This run uses the ASAP7 PDK with modified .lib files. The gates' delay, capacitance and power values were changed, so the results differ from those of the original ASAP7. The other PDK files (.lef, .gds, wire RC) are unchanged.

<file path="config.mk">
export PLATFORM = asap7
export DESIGN_NAME = aes_round_sched
export DESIGN_NICKNAME = d
export VERILOG_FILES = /design/src/rtl/aes_sched_pkg.sv /design/src/rtl/aes_rcon_gen.sv /design/src/rtl/aes_round_sched.sv
export SDC_FILE = /design/constraint.sdc
export NUM_CORES = 1
export LEC_CHECK = 0
export BUFFER_PORTS_ARGS = -buffer_cell BUFx2_ASAP7_75t_R
export CAP_MARGIN = 20
export CORE_ASPECT_RATIO = 0.75
export CORE_MARGIN = 1
export CORE_UTILIZATION = 51
export CORNER = TC
export CTS_CLUSTER_SIZE = 10
export DETAILED_ROUTE_END_ITERATION = 8
export PLACE_DENSITY = 0.76
export RECOVER_POWER = 25
export REMOVE_ABC_BUFFERS = 1
export SYNTH_ARGS = -nofsm -noshare
export SYNTH_HDL_FRONTEND = slang
export SYNTH_SLANG_ARGS = --single-unit
export TC_NLDM_LIB_FILES = /design/modified/asap7sc7p5t_AO_RVT_TT_nldm_211120.lib /design/modified/asap7sc7p5t_INVBUF_RVT_TT_nldm_220122.lib /design/modified/asap7sc7p5t_OA_RVT_TT_nldm_211120.lib /design/modified/asap7sc7p5t_SIMPLE_RVT_TT_nldm_211120.lib /design/modified/asap7sc7p5t_SEQ_RVT_TT_nldm_220123.lib
</file>
<file path="constraint.sdc">
# times in ps, capacitances in fF
create_clock -name clk -period 260 [get_ports clk]
set_input_delay 26 -clock clk [delete_from_list [all_inputs] [get_ports clk]]
set_output_delay 26 -clock clk [all_outputs]
set_load 5 [all_outputs]
</file>
<file path="src/rtl/aes_sched_pkg.sv">
// Shared definitions for the masked AES-128 round scheduler.
//   sched_state_e : control FSM state encoding
//   RCON_INIT     : round constant used by round 1
//   RCON_POLY     : AES field reduction constant applied by xtime
//   xtime8()      : multiply-by-x in GF(2^8), the round constant update
package aes_sched_pkg;

    typedef enum logic [1:0] {
        ST_IDLE  = 2'd0,
        ST_LOAD  = 2'd1,
        ST_ROUND = 2'd2,
        ST_DONE  = 2'd3
    } sched_state_e;

    localparam logic [7:0] RCON_INIT = 8'h01;
    localparam logic [7:0] RCON_POLY = 8'h1b;

    function automatic logic [7:0] xtime8(input logic [7:0] x);
        return {x[6:0], 1'b0} ^ (x[7] ? RCON_POLY : 8'h00);
    endfunction

endpackage

</file>
<file path="src/rtl/aes_rcon_gen.sv">
// AES-128 key schedule round constant register.
// Ports:
//   clk   in   clock
//   rst_n in   synchronous active-low reset, returns rcon to 0x01
//   init  in   reload 0x01 (wins over step)
//   step  in   advance rcon to xtime(rcon)
//   rcon  out  current round constant
module aes_rcon_gen
    import aes_sched_pkg::*;
(
    input  logic       clk,
    input  logic       rst_n,
    input  logic       init,
    input  logic       step,
    output logic [7:0] rcon
);

    logic [7:0] rcon_q;
    logic [7:0] rcon_d;

    always_comb begin
        rcon_d = rcon_q;
        if (init) begin
            rcon_d = RCON_INIT;
        end else if (step) begin
            rcon_d = xtime8(rcon_q);
        end
    end

    always_ff @(posedge clk) begin
        if (!rst_n) begin
            rcon_q <= RCON_INIT;
        end else begin
            rcon_q <= rcon_d;
        end
    end

    assign rcon = rcon_q;

endmodule

</file>
<file path="src/rtl/aes_round_sched.sv">
// Control FSM sequencing the masked AES-128 round datapath.
// One encryption: accept shares (IDLE), load state/key (LOAD, one cycle),
// NROUNDS rounds of SBOX_LAT advancing cycles each (ROUND), then hold the
// result until the consumer takes it (DONE). A cycle without fresh
// randomness freezes the whole round datapath.
// Ports:
//   clk, rst_n          clock, synchronous active-low reset
//   in_valid / in_ready input shares handshake
//   rnd_valid / rnd_req fresh randomness available / requested (ROUND)
//   pipe_en             advance the masked S-box pipeline
//   en_load             state := pt ^ key, key := key_in
//   en_state / en_key   commit round output and next round key
//   mix_bypass          last round, skip MixColumns
//   rcon                round constant for the key schedule
//   round               current round index, 0 when idle
//   out_valid/out_ready ciphertext shares handshake
module aes_round_sched
    import aes_sched_pkg::*;
#(
    parameter int NROUNDS  = 10,
    parameter int SBOX_LAT = 4,
    parameter int CW       = 4
) (
    input  logic          clk,
    input  logic          rst_n,
    input  logic          in_valid,
    output logic          in_ready,
    input  logic          rnd_valid,
    output logic          rnd_req,
    output logic          pipe_en,
    output logic          en_load,
    output logic          en_state,
    output logic          en_key,
    output logic          mix_bypass,
    output logic [7:0]    rcon,
    output logic [CW-1:0] round,
    output logic          out_valid,
    input  logic          out_ready
);

    localparam int CYC_W = (SBOX_LAT > 1) ? $clog2(SBOX_LAT) : 1;
    localparam logic [CYC_W-1:0] CYC_LAST   = CYC_W'(SBOX_LAT - 1);
    localparam logic [CW-1:0]    ROUND_LAST = CW'(NROUNDS);

    sched_state_e   state_q, state_d;
    logic [CW-1:0]  round_q, round_d;
    logic [CYC_W-1:0] cyc_q, cyc_d;

    logic in_ready_q, in_ready_d;
    logic en_load_q, en_load_d;
    logic rnd_req_q, rnd_req_d;
    logic mix_bypass_q, mix_bypass_d;
    logic out_valid_q, out_valid_d;

    logic advance;
    logic commit;
    logic rcon_init;
    logic rcon_step;

    // The pipeline only moves in ROUND with fresh randomness; rst_n gates it
    // so that a reset cycle never lets a half-round commit slip through.
    assign advance = rst_n && (state_q == ST_ROUND) && rnd_valid;
    assign commit  = advance && (cyc_q == CYC_LAST);

    always_comb begin
        state_d   = state_q;
        round_d   = round_q;
        cyc_d     = cyc_q;
        rcon_init = 1'b0;
        rcon_step = 1'b0;

        unique case (state_q)
            ST_IDLE: begin
                if (in_valid && in_ready_q) begin
                    state_d = ST_LOAD;
                end
            end
            ST_LOAD: begin
                state_d   = ST_ROUND;
                round_d   = CW'(1);
                cyc_d     = '0;
                rcon_init = 1'b1;
            end
            ST_ROUND: begin
                if (commit) begin
                    cyc_d = '0;
                    if (round_q == ROUND_LAST) begin
                        state_d = ST_DONE;
                    end else begin
                        round_d   = round_q + CW'(1);
                        rcon_step = 1'b1;
                    end
                end else if (advance) begin
                    cyc_d = cyc_q + CYC_W'(1);
                end
            end
            ST_DONE: begin
                if (out_valid_q && out_ready) begin
                    state_d   = ST_IDLE;
                    round_d   = '0;
                    rcon_init = 1'b1;
                end
            end
            default: begin
                state_d = ST_IDLE;
            end
        endcase

        // in_ready follows the state one cycle late, so the first IDLE cycle
        // after reset or after DONE never accepts; it also drops the cycle
        // after an accept so a held in_valid cannot double-accept.
        in_ready_d   = (state_q == ST_IDLE) && !(in_valid && in_ready_q);
        en_load_d    = (state_d == ST_LOAD);
        rnd_req_d    = (state_d == ST_ROUND);
        mix_bypass_d = (state_d == ST_ROUND) && (round_d == ROUND_LAST);
        out_valid_d  = (state_d == ST_DONE);
    end

    always_ff @(posedge clk) begin
        if (!rst_n) begin
            state_q      <= ST_IDLE;
            round_q      <= '0;
            cyc_q        <= '0;
            in_ready_q   <= 1'b0;
            en_load_q    <= 1'b0;
            rnd_req_q    <= 1'b0;
            mix_bypass_q <= 1'b0;
            out_valid_q  <= 1'b0;
        end else begin
            state_q      <= state_d;
            round_q      <= round_d;
            cyc_q        <= cyc_d;
            in_ready_q   <= in_ready_d;
            en_load_q    <= en_load_d;
            rnd_req_q    <= rnd_req_d;
            mix_bypass_q <= mix_bypass_d;
            out_valid_q  <= out_valid_d;
        end
    end

    aes_rcon_gen u_rcon (
        .clk   (clk),
        .rst_n (rst_n),
        .init  (rcon_init),
        .step  (rcon_step),
        .rcon  (rcon)
    );

    assign in_ready   = in_ready_q;
    assign en_load    = en_load_q;
    assign rnd_req    = rnd_req_q;
    assign mix_bypass = mix_bypass_q;
    assign out_valid  = out_valid_q;
    assign round      = round_q;
    assign pipe_en    = advance;
    assign en_state   = commit;
    assign en_key     = commit;

endmodule

</file>
<file path="asap7_excerpts/config.mk">
# From asap7/config.mk (excerpt)
# The design's config.mk overrides what is set with ?=.
export DONT_USE_CELLS          = *x1p*_ASAP7* *xp*_ASAP7*
export DONT_USE_CELLS          += SDF* ICG*
export PLACE_DENSITY ?= 0.60
export MIN_ROUTING_LAYER       ?= M2
export MIN_CLK_ROUTING_LAYER   ?= M4
export MAX_ROUTING_LAYER       ?= M7
</file>
<file path="asap7_excerpts/tech.lef">
# From asap7/lef/asap7_tech_1x_201209.lef (excerpt)
LAYER M1
  TYPE ROUTING ;
  DIRECTION VERTICAL ;
  PITCH 0.036 ;
  WIDTH 0.018 ;
END M1
LAYER M2
  TYPE ROUTING ;
  DIRECTION HORIZONTAL ;
  WIDTH 0.018 ;
  PITCH 0.045 0.036 ;
END M2
LAYER M3
  TYPE ROUTING ;
  DIRECTION VERTICAL ;
  PITCH 0.036 ;
  WIDTH 0.018 ;
END M3
LAYER M4
  TYPE ROUTING ;
  DIRECTION HORIZONTAL ;
  PITCH 0.048 ;
  WIDTH 0.024 ;
END M4
LAYER M5
  TYPE ROUTING ;
  DIRECTION VERTICAL ;
  PITCH 0.048 ;
  WIDTH 0.024 ;
END M5
LAYER M6
  TYPE ROUTING ;
  DIRECTION HORIZONTAL ;
  PITCH 0.064 ;
  WIDTH 0.032 ;
END M6
LAYER M7
  TYPE ROUTING ;
  DIRECTION VERTICAL ;
  PITCH 0.064 ;
  WIDTH 0.032 ;
  TYPE ROUTING ;
  DIRECTION VERTICAL ;
END M7
# From asap7/lef/asap7sc7p5t_28_R_1x_220121a.lef (excerpt)
SITE asap7sc7p5t
  CLASS CORE ;
  SIZE 0.054 BY 0.270 ;
END asap7sc7p5t
</file>
<file path="asap7_excerpts/setRC.tcl">
# From asap7/setRC.tcl (excerpt)
# kohm/um and fF/um, for estimates until the routed wires are extracted.
set_layer_rc -layer M2 -resistance 4.62311E-02 -capacitance 1.84542E-01
set_layer_rc -layer M3 -resistance 3.63251E-02 -capacitance 1.53955E-01
set_layer_rc -layer M4 -resistance 2.03083E-02 -capacitance 1.89434E-01
set_layer_rc -layer M5 -resistance 1.93005E-02 -capacitance 1.71593E-01
set_layer_rc -layer M6 -resistance 1.18619E-02 -capacitance 1.76146E-01
set_layer_rc -layer M7 -resistance 1.25311E-02 -capacitance 1.47030E-01
set_wire_rc -signal -resistance 3.23151E-02 -capacitance 1.73323E-01
set_wire_rc -clock -resistance 5.13971E-02 -capacitance 1.44549E-01
</file>
<file path="asap7_excerpts/modified/cells.lib">
/* Modified .lib (not the original ASAP7 values) */
/* Excerpt of the modified library that the flow read. Cells: for some kinds of gate, the type with
   the most instances after synthesis of the first run. Some cells of the worst setup path after
   layout of the first run are included. Some of that path's arcs have their delay table, with only
   the index points near the path's slews and loads. Where several tables fit an arc's edges, the
   slowest sets its delay; tables that set no delay on this path are left out. The other tables are
   samples, cut to their first index points. Units and nominal conditions, the same in each file,
   are given once. Everything else is left out. */
/* /design/modified/asap7sc7p5t_AO_RVT_TT_nldm_211120.lib (modified) */
library (asap7sc7p5t_AO_RVT_TT_nldm_211120) {
  delay_model : table_lookup;
  capacitive_load_unit (1,ff);
  leakage_power_unit : "1pW";
  time_unit : "1ps";
  voltage_unit : "1V";
  nom_voltage : 0.7;
  lu_table_template (delay_template_7x7_x1) {
    variable_1 : input_net_transition;
    variable_2 : total_output_net_capacitance;
  }
  cell (AO21x1_ASAP7_75t_R) {
    area : 0.08748;
    leakage_power () {
      value : 260.866;
    }
    pin (Y) {
      direction : output;
      function : "(A1 * A2) + (B)";
    }
    pin (A1) {
      direction : input;
      capacitance : 0.528224;
    }
    pin (A2) {
      direction : input;
      capacitance : 0.541519;
    }
    pin (B) {
      direction : input;
      capacitance : 0.5422;
    }
  }
  cell (AOI22x1_ASAP7_75t_R) {
    area : 0.1458;
    pin (Y) {
      direction : output;
      function : "(!A1 * !B1) + (!A1 * !B2) + (!A2 * !B1) + (!A2 * !B2)";
      timing () {
        related_pin : "A2";
        timing_sense : negative_unate;
        timing_type : combinational;
        when : "(A1 * !B1 * B2)";
        cell_rise (delay_template_7x7_x1) {
          index_1 ("20, 40");
          index_2 ("0.72, 1.44, 2.88");
          values ( \
            "14.9948, 17.7645, 23.1813", \
            "19.3376, 23.0355, 29.3666" \
          );
        }
      }
    }
    pin (A1) {
      direction : input;
      capacitance : 1.01769;
    }
    pin (A2) {
      direction : input;
      capacitance : 1.1452;
    }
    pin (B1) {
      direction : input;
      capacitance : 0.928582;
    }
    pin (B2) {
      direction : input;
      capacitance : 1.06528;
    }
  }
}
/* /design/modified/asap7sc7p5t_INVBUF_RVT_TT_nldm_220122.lib (modified) */
library (asap7sc7p5t_INVBUF_RVT_TT_nldm_211120) {
  lu_table_template (delay_template_7x7_x1) {
    variable_1 : input_net_transition;
    variable_2 : total_output_net_capacitance;
  }
  power_lut_template (power_template_7x7_x1) {
    variable_1 : input_transition_time;
    variable_2 : total_output_net_capacitance;
  }
  cell (BUFx2_ASAP7_75t_R) {
    area : 0.0729;
    leakage_power () {
      value : 152.797;
    }
    pin (Y) {
      direction : output;
      function : "A";
      timing () {
        related_pin : "A";
        timing_sense : positive_unate;
        timing_type : combinational;
        cell_rise (delay_template_7x7_x1) {
          index_1 ("5, 10");
          index_2 ("1.44, 2.88, 5.76");
          values ( \
            "12.8543, 15.371, 19.9061", \
            "14.2036, 16.6675, 21.2857" \
          );
        }
      }
    }
    pin (A) {
      direction : input;
      capacitance : 0.475508;
    }
  }
  cell (INVx1_ASAP7_75t_R) {
    area : 0.04374;
    leakage_power () {
      value : 100.271;
    }
    pin (Y) {
      direction : output;
      function : "!A";
      timing () {
        related_pin : "A";
        timing_sense : negative_unate;
        timing_type : combinational;
        cell_rise (delay_template_7x7_x1) {
          index_1 ("5, 10");
          index_2 ("0.72, 1.44");
          values ( \
            "4.69686, 6.69205", \
            "5.91556, 7.89881" \
          );
        }
      }
      internal_power () {
        related_pin : "A";
        rise_power (power_template_7x7_x1) {
          index_1 ("5, 10, 20");
          index_2 ("0.72, 1.44");
          values ( \
            "0.144675, 0.148461", \
            "0.138322, 0.141893", \
            "0.136094, 0.138352" \
          );
        }
      }
    }
    pin (A) {
      direction : input;
      capacitance : 0.42775;
    }
  }
}
/* /design/modified/asap7sc7p5t_OA_RVT_TT_nldm_211120.lib (modified) */
library (asap7sc7p5t_OA_RVT_TT_nldm_211120) {
  lu_table_template (delay_template_7x7_x1) {
    variable_1 : input_net_transition;
    variable_2 : total_output_net_capacitance;
  }
  power_lut_template (power_template_7x7_x1) {
    variable_1 : input_transition_time;
    variable_2 : total_output_net_capacitance;
  }
  cell (OA211x2_ASAP7_75t_R) {
    area : 0.11664;
    leakage_power () {
      value : 217.071;
    }
    pin (Y) {
      direction : output;
      function : "(A1 * B * C) + (A2 * B * C)";
      timing () {
        related_pin : "A1";
        timing_sense : positive_unate;
        timing_type : combinational;
        cell_rise (delay_template_7x7_x1) {
          index_1 ("5, 10");
          index_2 ("1.44, 2.88");
          values ( \
            "16.1505, 18.7208", \
            "17.0155, 19.589" \
          );
        }
      }
      internal_power () {
        related_pin : "C";
        when : "(!A1 * A2 * B)";
        rise_power (power_template_7x7_x1) {
          index_1 ("5, 10, 20");
          index_2 ("1.44, 2.88");
          values ( \
            "0.324763, 0.33543", \
            "0.321361, 0.332269", \
            "0.318939, 0.32901" \
          );
        }
      }
    }
    pin (A1) {
      direction : input;
      capacitance : 0.483211;
    }
    pin (A2) {
      direction : input;
      capacitance : 0.511739;
    }
    pin (B) {
      direction : input;
      capacitance : 0.389874;
    }
    pin (C) {
      direction : input;
      capacitance : 0.400409;
    }
  }
}
/* /design/modified/asap7sc7p5t_SIMPLE_RVT_TT_nldm_211120.lib (modified) */
library (asap7sc7p5t_SIMPLE_RVT_TT_nldm_211120) {
  lu_table_template (delay_template_7x7_x1) {
    variable_1 : input_net_transition;
    variable_2 : total_output_net_capacitance;
  }
  cell (AND2x2_ASAP7_75t_R) {
    area : 0.08748;
    leakage_power () {
      value : 160.271;
    }
    pin (Y) {
      direction : output;
      function : "(A * B)";
    }
    pin (A) {
      direction : input;
      capacitance : 0.425327;
    }
    pin (B) {
      direction : input;
      capacitance : 0.463163;
    }
  }
  cell (AND5x2_ASAP7_75t_R) {
    area : 0.2916;
    pin (Y) {
      direction : output;
      function : "(A * B * C * D * E)";
      timing () {
        related_pin : "B";
        timing_sense : positive_unate;
        timing_type : combinational;
        cell_rise (delay_template_7x7_x1) {
          index_1 ("20, 40, 80");
          index_2 ("5.76, 11.52");
          values ( \
            "48.9894, 62.2462", \
            "53.5919, 66.9046", \
            "60.8566, 74.3496" \
          );
        }
      }
    }
    pin (A) {
      direction : input;
      capacitance : 0.877725;
    }
    pin (B) {
      direction : input;
      capacitance : 0.835094;
    }
    pin (C) {
      direction : input;
      capacitance : 0.86048;
    }
    pin (D) {
      direction : input;
      capacitance : 0.833904;
    }
    pin (E) {
      direction : input;
      capacitance : 0.822742;
    }
  }
  cell (NAND2x1_ASAP7_75t_R) {
    area : 0.08748;
    leakage_power () {
      value : 149.626;
    }
    pin (Y) {
      direction : output;
      function : "(!A) + (!B)";
      timing () {
        related_pin : "A";
        timing_sense : negative_unate;
        timing_type : combinational;
        cell_rise (delay_template_7x7_x1) {
          index_1 ("5, 10");
          index_2 ("0.72, 1.44");
          values ( \
            "6.4338, 8.27161", \
            "7.49735, 9.39548" \
          );
        }
      }
    }
    pin (A) {
      direction : input;
      capacitance : 0.772343;
    }
    pin (B) {
      direction : input;
      capacitance : 0.772458;
    }
  }
  cell (NOR2x1_ASAP7_75t_R) {
    area : 0.08748;
    leakage_power () {
      value : 128.018;
    }
    pin (Y) {
      direction : output;
      function : "(!A * !B)";
      timing () {
        related_pin : "A";
        timing_sense : negative_unate;
        timing_type : combinational;
        cell_rise (delay_template_7x7_x1) {
          index_1 ("5, 10, 20");
          index_2 ("0.72, 1.44");
          values ( \
            "9.21118, 11.9957", \
            "10.7035, 13.51", \
            "13.0728, 16.1957" \
          );
        }
      }
    }
    pin (A) {
      direction : input;
      capacitance : 0.951292;
    }
    pin (B) {
      direction : input;
      capacitance : 0.966321;
    }
  }
  cell (OR3x1_ASAP7_75t_R) {
    area : 0.08748;
    leakage_power () {
      value : 125.459;
    }
    pin (Y) {
      direction : output;
      function : "(A) + (B) + (C)";
    }
    pin (A) {
      direction : input;
      capacitance : 0.567849;
    }
    pin (B) {
      direction : input;
      capacitance : 0.53094;
    }
    pin (C) {
      direction : input;
      capacitance : 0.531214;
    }
  }
  cell (OR4x1_ASAP7_75t_R) {
    area : 0.10206;
    pin (Y) {
      direction : output;
      function : "(A) + (B) + (C) + (D)";
      timing () {
        related_pin : "B";
        timing_sense : positive_unate;
        timing_type : combinational;
        cell_fall (delay_template_7x7_x1) {
          index_1 ("10, 20, 40");
          index_2 ("2.88, 5.76, 11.52");
          values ( \
            "45.1085, 55.9245, 75.252", \
            "47.2346, 58.059, 77.3731", \
            "51.8087, 62.621, 81.8918" \
          );
        }
      }
    }
    pin (A) {
      direction : input;
      capacitance : 0.572328;
    }
    pin (B) {
      direction : input;
      capacitance : 0.529781;
    }
    pin (C) {
      direction : input;
      capacitance : 0.525866;
    }
    pin (D) {
      direction : input;
      capacitance : 0.544543;
    }
  }
  cell (OR5x1_ASAP7_75t_R) {
    area : 0.11664;
    pin (Y) {
      direction : output;
      function : "(A) + (B) + (C) + (D) + (E)";
      timing () {
        related_pin : "E";
        timing_sense : positive_unate;
        timing_type : combinational;
        cell_fall (delay_template_7x7_x1) {
          index_1 ("20, 40, 80");
          index_2 ("0.72, 1.44");
          values ( \
            "47.4465, 51.8821", \
            "50.6125, 55.0615", \
            "55.3627, 59.8941" \
          );
        }
      }
    }
    pin (A) {
      direction : input;
      capacitance : 0.495995;
    }
    pin (B) {
      direction : input;
      capacitance : 0.45088;
    }
    pin (C) {
      direction : input;
      capacitance : 0.449286;
    }
    pin (D) {
      direction : input;
      capacitance : 0.449891;
    }
    pin (E) {
      direction : input;
      capacitance : 0.485706;
    }
  }
  cell (XOR2x2_ASAP7_75t_R) {
    area : 0.16038;
    leakage_power () {
      value : 277.582;
    }
    pin (Y) {
      direction : output;
      function : "(A * !B) + (!A * B)";
      timing () {
        related_pin : "A";
        timing_sense : positive_unate;
        timing_type : combinational;
        when : "!B";
        cell_rise (delay_template_7x7_x1) {
          index_1 ("5, 10");
          index_2 ("1.44, 2.88, 5.76");
          values ( \
            "21.7255, 25.41, 31.7247", \
            "22.8632, 26.5452, 32.8598" \
          );
        }
      }
    }
    pin (A) {
      direction : input;
      capacitance : 0.837962;
    }
    pin (B) {
      direction : input;
      capacitance : 0.884548;
    }
  }
}
/* /design/modified/asap7sc7p5t_SEQ_RVT_TT_nldm_220123.lib (modified) */
library (asap7sc7p5t_SEQ_RVT_TT_nldm_220123) {
  lu_table_template (delay_template_7x7) {
    variable_1 : input_net_transition;
    variable_2 : total_output_net_capacitance;
  }
  power_lut_template (passive_power_template_7x1) {
    variable_1 : input_transition_time;
  }
  cell (DFFHQNx1_ASAP7_75t_R) {
    area : 0.2916;
    leakage_power () {
      value : 264.198;
    }
    pin (QN) {
      direction : output;
      function : "IQN";
      timing () {
        related_pin : "CLK";
        timing_sense : non_unate;
        timing_type : rising_edge;
        cell_fall (delay_template_7x7) {
          index_1 ("20, 40");
          index_2 ("0.72, 1.44, 2.88");
          values ( \
            "50.4067, 55.6394, 63.9543", \
            "56.0443, 61.2689, 69.5821" \
          );
        }
      }
    }
    pin (CLK) {
      direction : input;
      capacitance : 0.450999;
      internal_power () {
        when : "(!D * !QN)";
        fall_power (passive_power_template_7x1) {
          index_1 ("5, 10, 20");
          values ( \
            "0.780418, 0.775751, 0.767728" \
          );
        }
      }
    }
    pin (D) {
      direction : input;
      capacitance : 0.530881;
    }
    ff (IQN,IQNN) {
      clocked_on : "CLK";
      next_state : "!D";
    }
  }
}
</file>
The following results are with the modified .lib, not the original.
Cells and area after synthesis of the first run, for the excerpt's cell types
{ "synth_cells_by_type": {"columns": ["lib_cell", "count", "area_um2"], "rows": [
  ["INVx1", 23, 1.006],
  ["DFFHQNx1", 21, 6.124],
  ["NAND2x1", 11, 0.962],
  ["OA211x2", 10, 1.166],
  ["AND2x2", 7, 0.612],
  ["NOR2x1", 7, 0.612],
  ["AO21x1", 6, 0.525],
  ["BUFx2", 6, 0.437],
  ["OR3x1", 5, 0.437],
  ["XOR2x2", 3, 0.481],
  ["OR5x1", 2, 0.233],
  ["AND5x2", 1, 0.292],
  ["AOI22x1", 1, 0.146],
  ["OR4x1", 1, 0.102],
  ["other types (12)", 27, 3.208],
  ["total", 131, 16.344]
]} }

Slew, load and delay along the final worst setup path of the first run
Extracted parasitics: loads include the wires, and delays are computed at the effective capacitance, not at the whole load.
{ "layout_launch": {"path_kind": "flip-flop to flip-flop", "launch_clk_at_ps": 33.6} }
{ "layout_path_arcs": {"columns": ["lib_cell", "arc", "edges", "input_wire_delay_ps", "input_slew_ps", "output_load_fF", "cell_delay_ps"], "rows": [
  ["DFFHQNx1", "CLK -> QN", "rise -> fall", 0.0, 25.4, 1.72, 58.8],
  ["OR4x1", "B -> Y", "fall -> fall", 0.1, 27.3, 3.75, 52.0],
  ["OR5x1", "E -> Y", "fall -> fall", 0.5, 35.2, 1.34, 53.6],
  ["AOI22x1", "A2 -> Y", "fall -> rise", 0.1, 20.7, 1.46, 18.0],
  ["AND5x2", "B -> Y", "rise -> rise", 0.1, 24.3, 0.56, 38.0]
]} }
{ "layout_path_end": {"t_arrival_ps": 254.9, "t_required_ps": 281.8, "path_slack_ps": 26.9} }

The following results are with the modified .lib, not the original.
==> results of run 1 <==
==> flip-flops by register name (all words and copies together), names as in the netlist, 2 cells and up <==
register,flops
state_q,2
u_rcon.rcon,8
round,4
cyc_q,2
==> synth_stat cells <==
cell,count,area [sq um]
AND2x2,7,0.612
BUFx6f,1,0.146
NAND2x1,11,0.962
AND5x2,1,0.292
OR5x1,2,0.233
INVx1,23,1.01
XNOR2x2,1,0.160
DFFHQNx1,21,6.12
AOI211x1,3,0.525
OR4x1,1,0.102
AO32x1,1,0.117
OR2x2,1,0.0875
OA211x2,10,1.17
AND3x1,5,0.437
AO21x1,6,0.525
OA21x2,4,0.408
AND5x1,1,0.117
INVx8,1,0.146
AND4x1,5,0.510
BUFx2,6,0.437
XOR2x2,3,0.481
AOI221x1,1,0.204
AOI22x1,1,0.146
OAI21x1,3,0.350
NOR2x1,7,0.612
OR3x1,5,0.437
==> where the power goes <==
| group | internal, mW | total (mW) | leakage [nW] | switching [mW] |
|---|---|---|---|---|
| logic | 0.0603 | 0.119 | 18.5 | 0.0588 |
| clock network | 0.0183 | 0.0448 | 0.279 | 0.0266 |
| registers | 0.153 | 0.160 | 5.32 | 0.00689 |
| total | 0.232 | 0.324 | 24.1 | 0.0923 |
==> cells by family after synthesis <==
family	after synthesis	synth area share
AOI/OAI and AO/OA	29	0.211
xor gates and xnor gates	4	0.0393
buffers and inverters	31	0.106
DFF	21	0.375
and+or+nand+nor	46	0.269
==> worst max-delay path: stages (launching register included) <==
cell      delay [ps]
DFFHQNx1          59
OR4x1             52
OR5x1             54
AOI22x1           18
AND5x2            38
==> area by class of cell <==
cell class                 instances  share of cell area
multi-input combinational         79               0.441
sequential                        21               0.318
timing repair buffer              30               0.117
inverter                          24              0.0598
tap                               34              0.0515
clock buffer                       3              0.0114
clock inverter                     1             0.00227
==> placed cells by master, fill, tap and decap left out <==
master and count:
AND2x2 7, AND3x1 5, AND4x1 5, AND5x1 1
AND5x2 1, AO21x1 6, AO32x1 1, AOI211x1 3
AOI221x1 1, AOI22x1 1, BUFx2 29, BUFx3 4
DFFHQNx1 21, INVx1 24, INVx8 1, NAND2x1 11
NOR2x1 7, OA211x2 10, OA21x2 4, OAI21x1 3
OR2x2 1, OR3x1 5, OR4x1 1, OR5x1 2
XNOR2x2 1, XOR2x2 3
==> final timing paths <==
path	cells past startpoint	slack, ps	to	from
worst min-delay path	3	5	in_ready$_SDFF_PN0_	rst_n
worst min register to register	2	62	en_load$_SDFF_PN0_	in_ready$_SDFF_PN0_
worst max register to register	4	27	mix_bypass$_SDFF_PN0_	cyc_q[1]$_SDFFE_PN0P_
worst max-delay path	4	27	mix_bypass$_SDFF_PN0_	cyc_q[1]$_SDFFE_PN0P_
==> layer usage <==
| layer | GRT usage | up-vias | routed length (um) |
|---|---|---|---|
| M4 | 0.0323 | 16 | 29 |
| M1 | - | 496 | - |
| M6 | 0 | 0 | 0 |
| M7 | 0 | - | 0 |
| M3 | 0.122 | 85 | 140 |
| M5 | 0.0182 | 0 | 10 |
| M2 | 0.150 | 633 | 113 |
==> metrics by stage <==
step	setup WS, ps	hold WS [ps]	utilization
after floorplan	1.42	23.8	-
after global placement	30.4	45.3	0.640
after detailed placement	27.1	45.9	0.640
after CTS	26.9	4.94	0.649
after global routing	19.6	4.58	0.648
final	26.9	5.42	0.648
==> impl_metrics.json, run 1 <==
{
  "drtPass1Iterations": 2,
  "die_x_um": 8.54,
  "grt_pass1_wl_um": 497,
  "final.period_utilization": 0.897,
  "ys_types": 26,
  "path_clk_slew_ps": 25,
  "clk_path_buf_depth": 2,
  "status": "finished, final reports clean",
  "area_delta_synth_final_pct": 17.8,
  "p_per_area_nw_per_um2": 16800,
  "dpl_cell_area_sq_um": 19.0,
  "cts-hold-fix-buffers": 0,
  "hp-class": "input pin to flop",
  "syn_avg_cell_area_sq_um": 0.125,
  "dp_cells": 188,
  "grt_pass1_vias": 1149,
  "syn-cell-area_sq_um": 16.3,
  "finalNetCount": 164,
  "dpl.hpwl_um": 232,
  "std_cell_rows": 17,
  "final_cell_area_sq_um": 19.3,
  "n_antenna_cell": 0,
  "critPathArrivalTime_ps": 255,
  "wirelength_um": 294,
  "cts_root_buffer": "BUFx2",
  "start_util": 0.550,
  "htree_num_levels": 1,
  "total_power_mw": 0.324,
  "grt_max_degree": 16,
  "min_period_ps": 233,
  "crit_path_max_fanout": 5,
  "skew_ps": 3.07,
  "setup_viol": 0,
  "drt_iter0_drc": 21,
  "register_area_sq_um": 6.12,
  "relSlewSlack": 0.826,
  "routabilityCongestion": 0.499,
  "multiInputGateArea_sq_um": 8.49,
  "ys_warn_count": 1,
  "cts_sinks": 21,
  "synth_cells": 131,
  "synth_seq_cells": 21,
  "worst_setup_path_end_kind": "flop",
  "clock.fmax_ghz": 4.29,
  "power.leakage_nw": 24.1,
  "drc": 0,
  "avgRoutedWirePerCell_um": 1.53,
  "ant_nets": 0,
  "grt_usage": 0.0657,
  "dieArea_sq_um": 58.9,
  "final-max-slew-violation-count": 0,
  "clkLatencyLatePin_ps": 34,
  "cp_data_required_time_ps": 282,
  "cts_buffers": 3,
  "core_sq_um": 29.7,
  "hold_viol": 0,
  "seq_area_frac_synth": 0.375,
  "fin_tns_setup_ps": 0,
  "fp.dieH_um": 6.90,
  "cts_resized": 0,
  "top_level_ports": 25,
  "fin_cells": 192,
  "overflow": 0,
  "fillers": 152,
  "grt_setup_unrepaired": "no",
  "cts_tree": "built",
  "drive_above_1_share": 0.386,
  "start_kind": "flop",
  "via_count": 1230,
  "path_class": "flop to flop",
  "worst_pin_slew_ps": 55.6,
  "cts_setup_buffers": 0,
  "port_buffers": 24,
  "worst_ir_drop_vdd_uv": 4090,
  "cap_violations": 0,
  "routed_via_density": 6.41
}
Note: power is estimated with default switching activity, not from simulation.
==> run 2, diff against run 1 <==
Settings changed: RECOVER_POWER 25 to default.
The following results are with the modified .lib, not the original.
==> run 2 against run 1 <==
Against the previous run:
- clock-buffer cell count unchanged
- critical endpoint unchanged
- clock power barely moved
- wire length decreased by 0.34%
- sequential share of layout area about the same
- hold slack got worse by 0.36 ps
- global-route usage did not move
- first-iteration DRC count grew 9.5%
- critical path type unchanged
- critical path depth unchanged
- maximum frequency decreased by 0.20%
- clock skew grew 0.055 ps
- non-clock buffer count unchanged
==> impl_metrics.json, run 2 (synthesis results as in run 1) <==
{
  "status": "finished, final reports clean",
  "grt_pass1_wl_um": 497,
  "wl_m4_um": 30,
  "hold_viol": 0,
  "cts_setup_buffers": 0,
  "avgRoutedWirePerCell_um": 1.53,
  "routed_via_density": 6.36,
  "dp_slack_ps": 27.1,
  "clkLatencyLatePin_ps": 34,
  "pwr-share-clk": 0.138,
  "fillers": 150,
  "min_period_ps": 234,
  "die_x_um": 8.54,
  "htree_num_levels": 1,
  "dpl.hpwl_um": 232,
  "drc": 0,
  "grt_pass1_vias": 1149,
  "finalCoreUtilization": 0.649,
  "combPwrFrac": 0.370,
  "final.period_utilization": 0.898,
  "fp.dieH_um": 6.90,
  "ant_nets": 0,
  "final-max-slew-violation-count": 0,
  "layout_common_cells": "BUFx2, INVx1, DFFHQNx1, NAND2x1, OA211x2",
  "relSlewSlack": 0.829,
  "dpl_cell_area_sq_um": 19.0,
  "worst_ir_drop_vdd_uv": 4090,
  "via_count": 1221,
  "drt_iter0_drc": 23,
  "clk_path_buf_depth": 2,
  "swShare": 0.283,
  "crit_chain": "OR4x1 > OR5x1 > AOI22x1 > AND5x2",
  "finalNetCount": 164,
  "path_clk_slew_ps": 26,
  "hp-class": "input pin to flop",
  "p_switching_mw": 0.0920,
  "fin_tns_setup_ps": 0,
  "cts_tree": "built",
  "worst_setup_path_end_kind": "flop",
  "mostFrequentLayoutCell": "BUFx2",
  "cts_resized": 0,
  "cts-hold-fix-buffers": 0,
  "dieArea_sq_um": 58.9,
  "p_per_area_nw_per_um2": 16900,
  "cp_data_required_time_ps": 282,
  "cts_buffers": 3,
  "layout_setup_ws_ps": 26.4,
  "crit_slowest_cell": "DFFHQNx1",
  "overflow": 0,
  "seq_power_share": 0.492,
  "grt_setup_unrepaired": "no",
  "path_class": "flop to flop",
  "n_antenna_cell": 0,
  "cap_violations": 0,
  "clock.fmax_ghz": 4.28,
  "internal_power_mw": 0.233,
  "drive_above_1_share": 0.386,
  "area_delta_synth_final_pct": 18.0,
  "cpPeakStageDelay_ps": 59,
  "setup_viol": 0,
  "core_sq_um": 29.7,
  "grt_usage": 0.0657,
  "skew_ps": 3.12,
  "drtPass1Iterations": 3,
  "critPathArrivalTime_ps": 255,
  "worst_pin_slew_ps": 54.6,
  "crit_path_max_fanout": 5,
  "start_kind": "flop",
  "top_level_ports": 25,
  "cts_root_buffer": "BUFx2",
  "routabilityCongestion": 0.499,
  "grt_max_degree": 16,
  "port_buffers": 24,
  "largest_reg_flops": 8,
  "power.leakage_nw": 24.2,
  "wl_m2_um": 110,
  "register_area_sq_um": 6.12,
  "std_cell_rows": 17,
  "final_cell_area_sq_um": 19.3,
  "routed-wl-m3_um": 141,
  "cts_sinks": 21,
  "start_util": 0.550,
  "wirelength_um": 293,
  "multiInputGateArea_sq_um": 8.49
}
run 2: changes by cell type in the layout (fill, tap and decap cells not counted):
| cell | delta |
|---|---|
| BUFx3 | +2 |
| BUFx2 | -2 |
run 2: power by group through the flow:
stage	Sequential (mW)	Clock (mW)	Combinational [mW]
3_3_place_gp	0.166	0	0.118
2_1_floorplan	0.170	0	0.0849
3_5_place_dp	0.166	0	0.119
6_report	0.160	0.0450	0.120
5_1_grt	0.161	0.0483	0.124
4_1_cts	0.160	0.0452	0.120
run 2: area by class of cell:
type	count	share of cell area
clock buffer	3	0.0113
clock inverter	1	0.00227
inverter	24	0.0597
multi-input combinational	79	0.440
sequential	21	0.317
tap	34	0.0514
timing repair buffer	30	0.118
run 2: final timing paths:
path / from / end / slack, ps / cells after the start
setup reg to reg: cyc_q[1]$_SDFFE_PN0P_ / mix_bypass$_SDFF_PN0_ / 26 / 4
hold / removal: rst_n / in_ready$_SDFF_PN0_ / 5 / 3
setup / recovery: cyc_q[1]$_SDFFE_PN0P_ / mix_bypass$_SDFF_PN0_ / 26 / 4
hold reg to reg: in_ready$_SDFF_PN0_ / en_load$_SDFF_PN0_ / 62 / 2
run 2: layer usage:
layer / track usage / part of all wire / up-vias
M7: 0 / 0 / -
M6: 0 / 0 / 0
M5: 0.0182 / 0.034 / 0
M4: 0.0323 / 0.10 / 16
M3: 0.122 / 0.48 / 72
M2: 0.150 / 0.38 / 637
M1: - / - / 496
run 2: critical path, delay by kind of cell (launching register included):
| kind | cells | cell delay (ps) |
|---|---|---|
| AOI/OAI and AO/OA | 1 | 18 |
| and+or+nand+nor | 3 | 144 |
| DFF | 1 | 59 |
run 2: metrics by stage:
stage	hold slack (ps)	std cells	power, mW
after floorplan	23.8	124	0.255
after global routing	4.58	192	0.333
after detailed placement	45.9	188	0.285
final	5.07	192	0.325
after CTS	4.94	192	0.325
after global placement	45.3	188	0.284
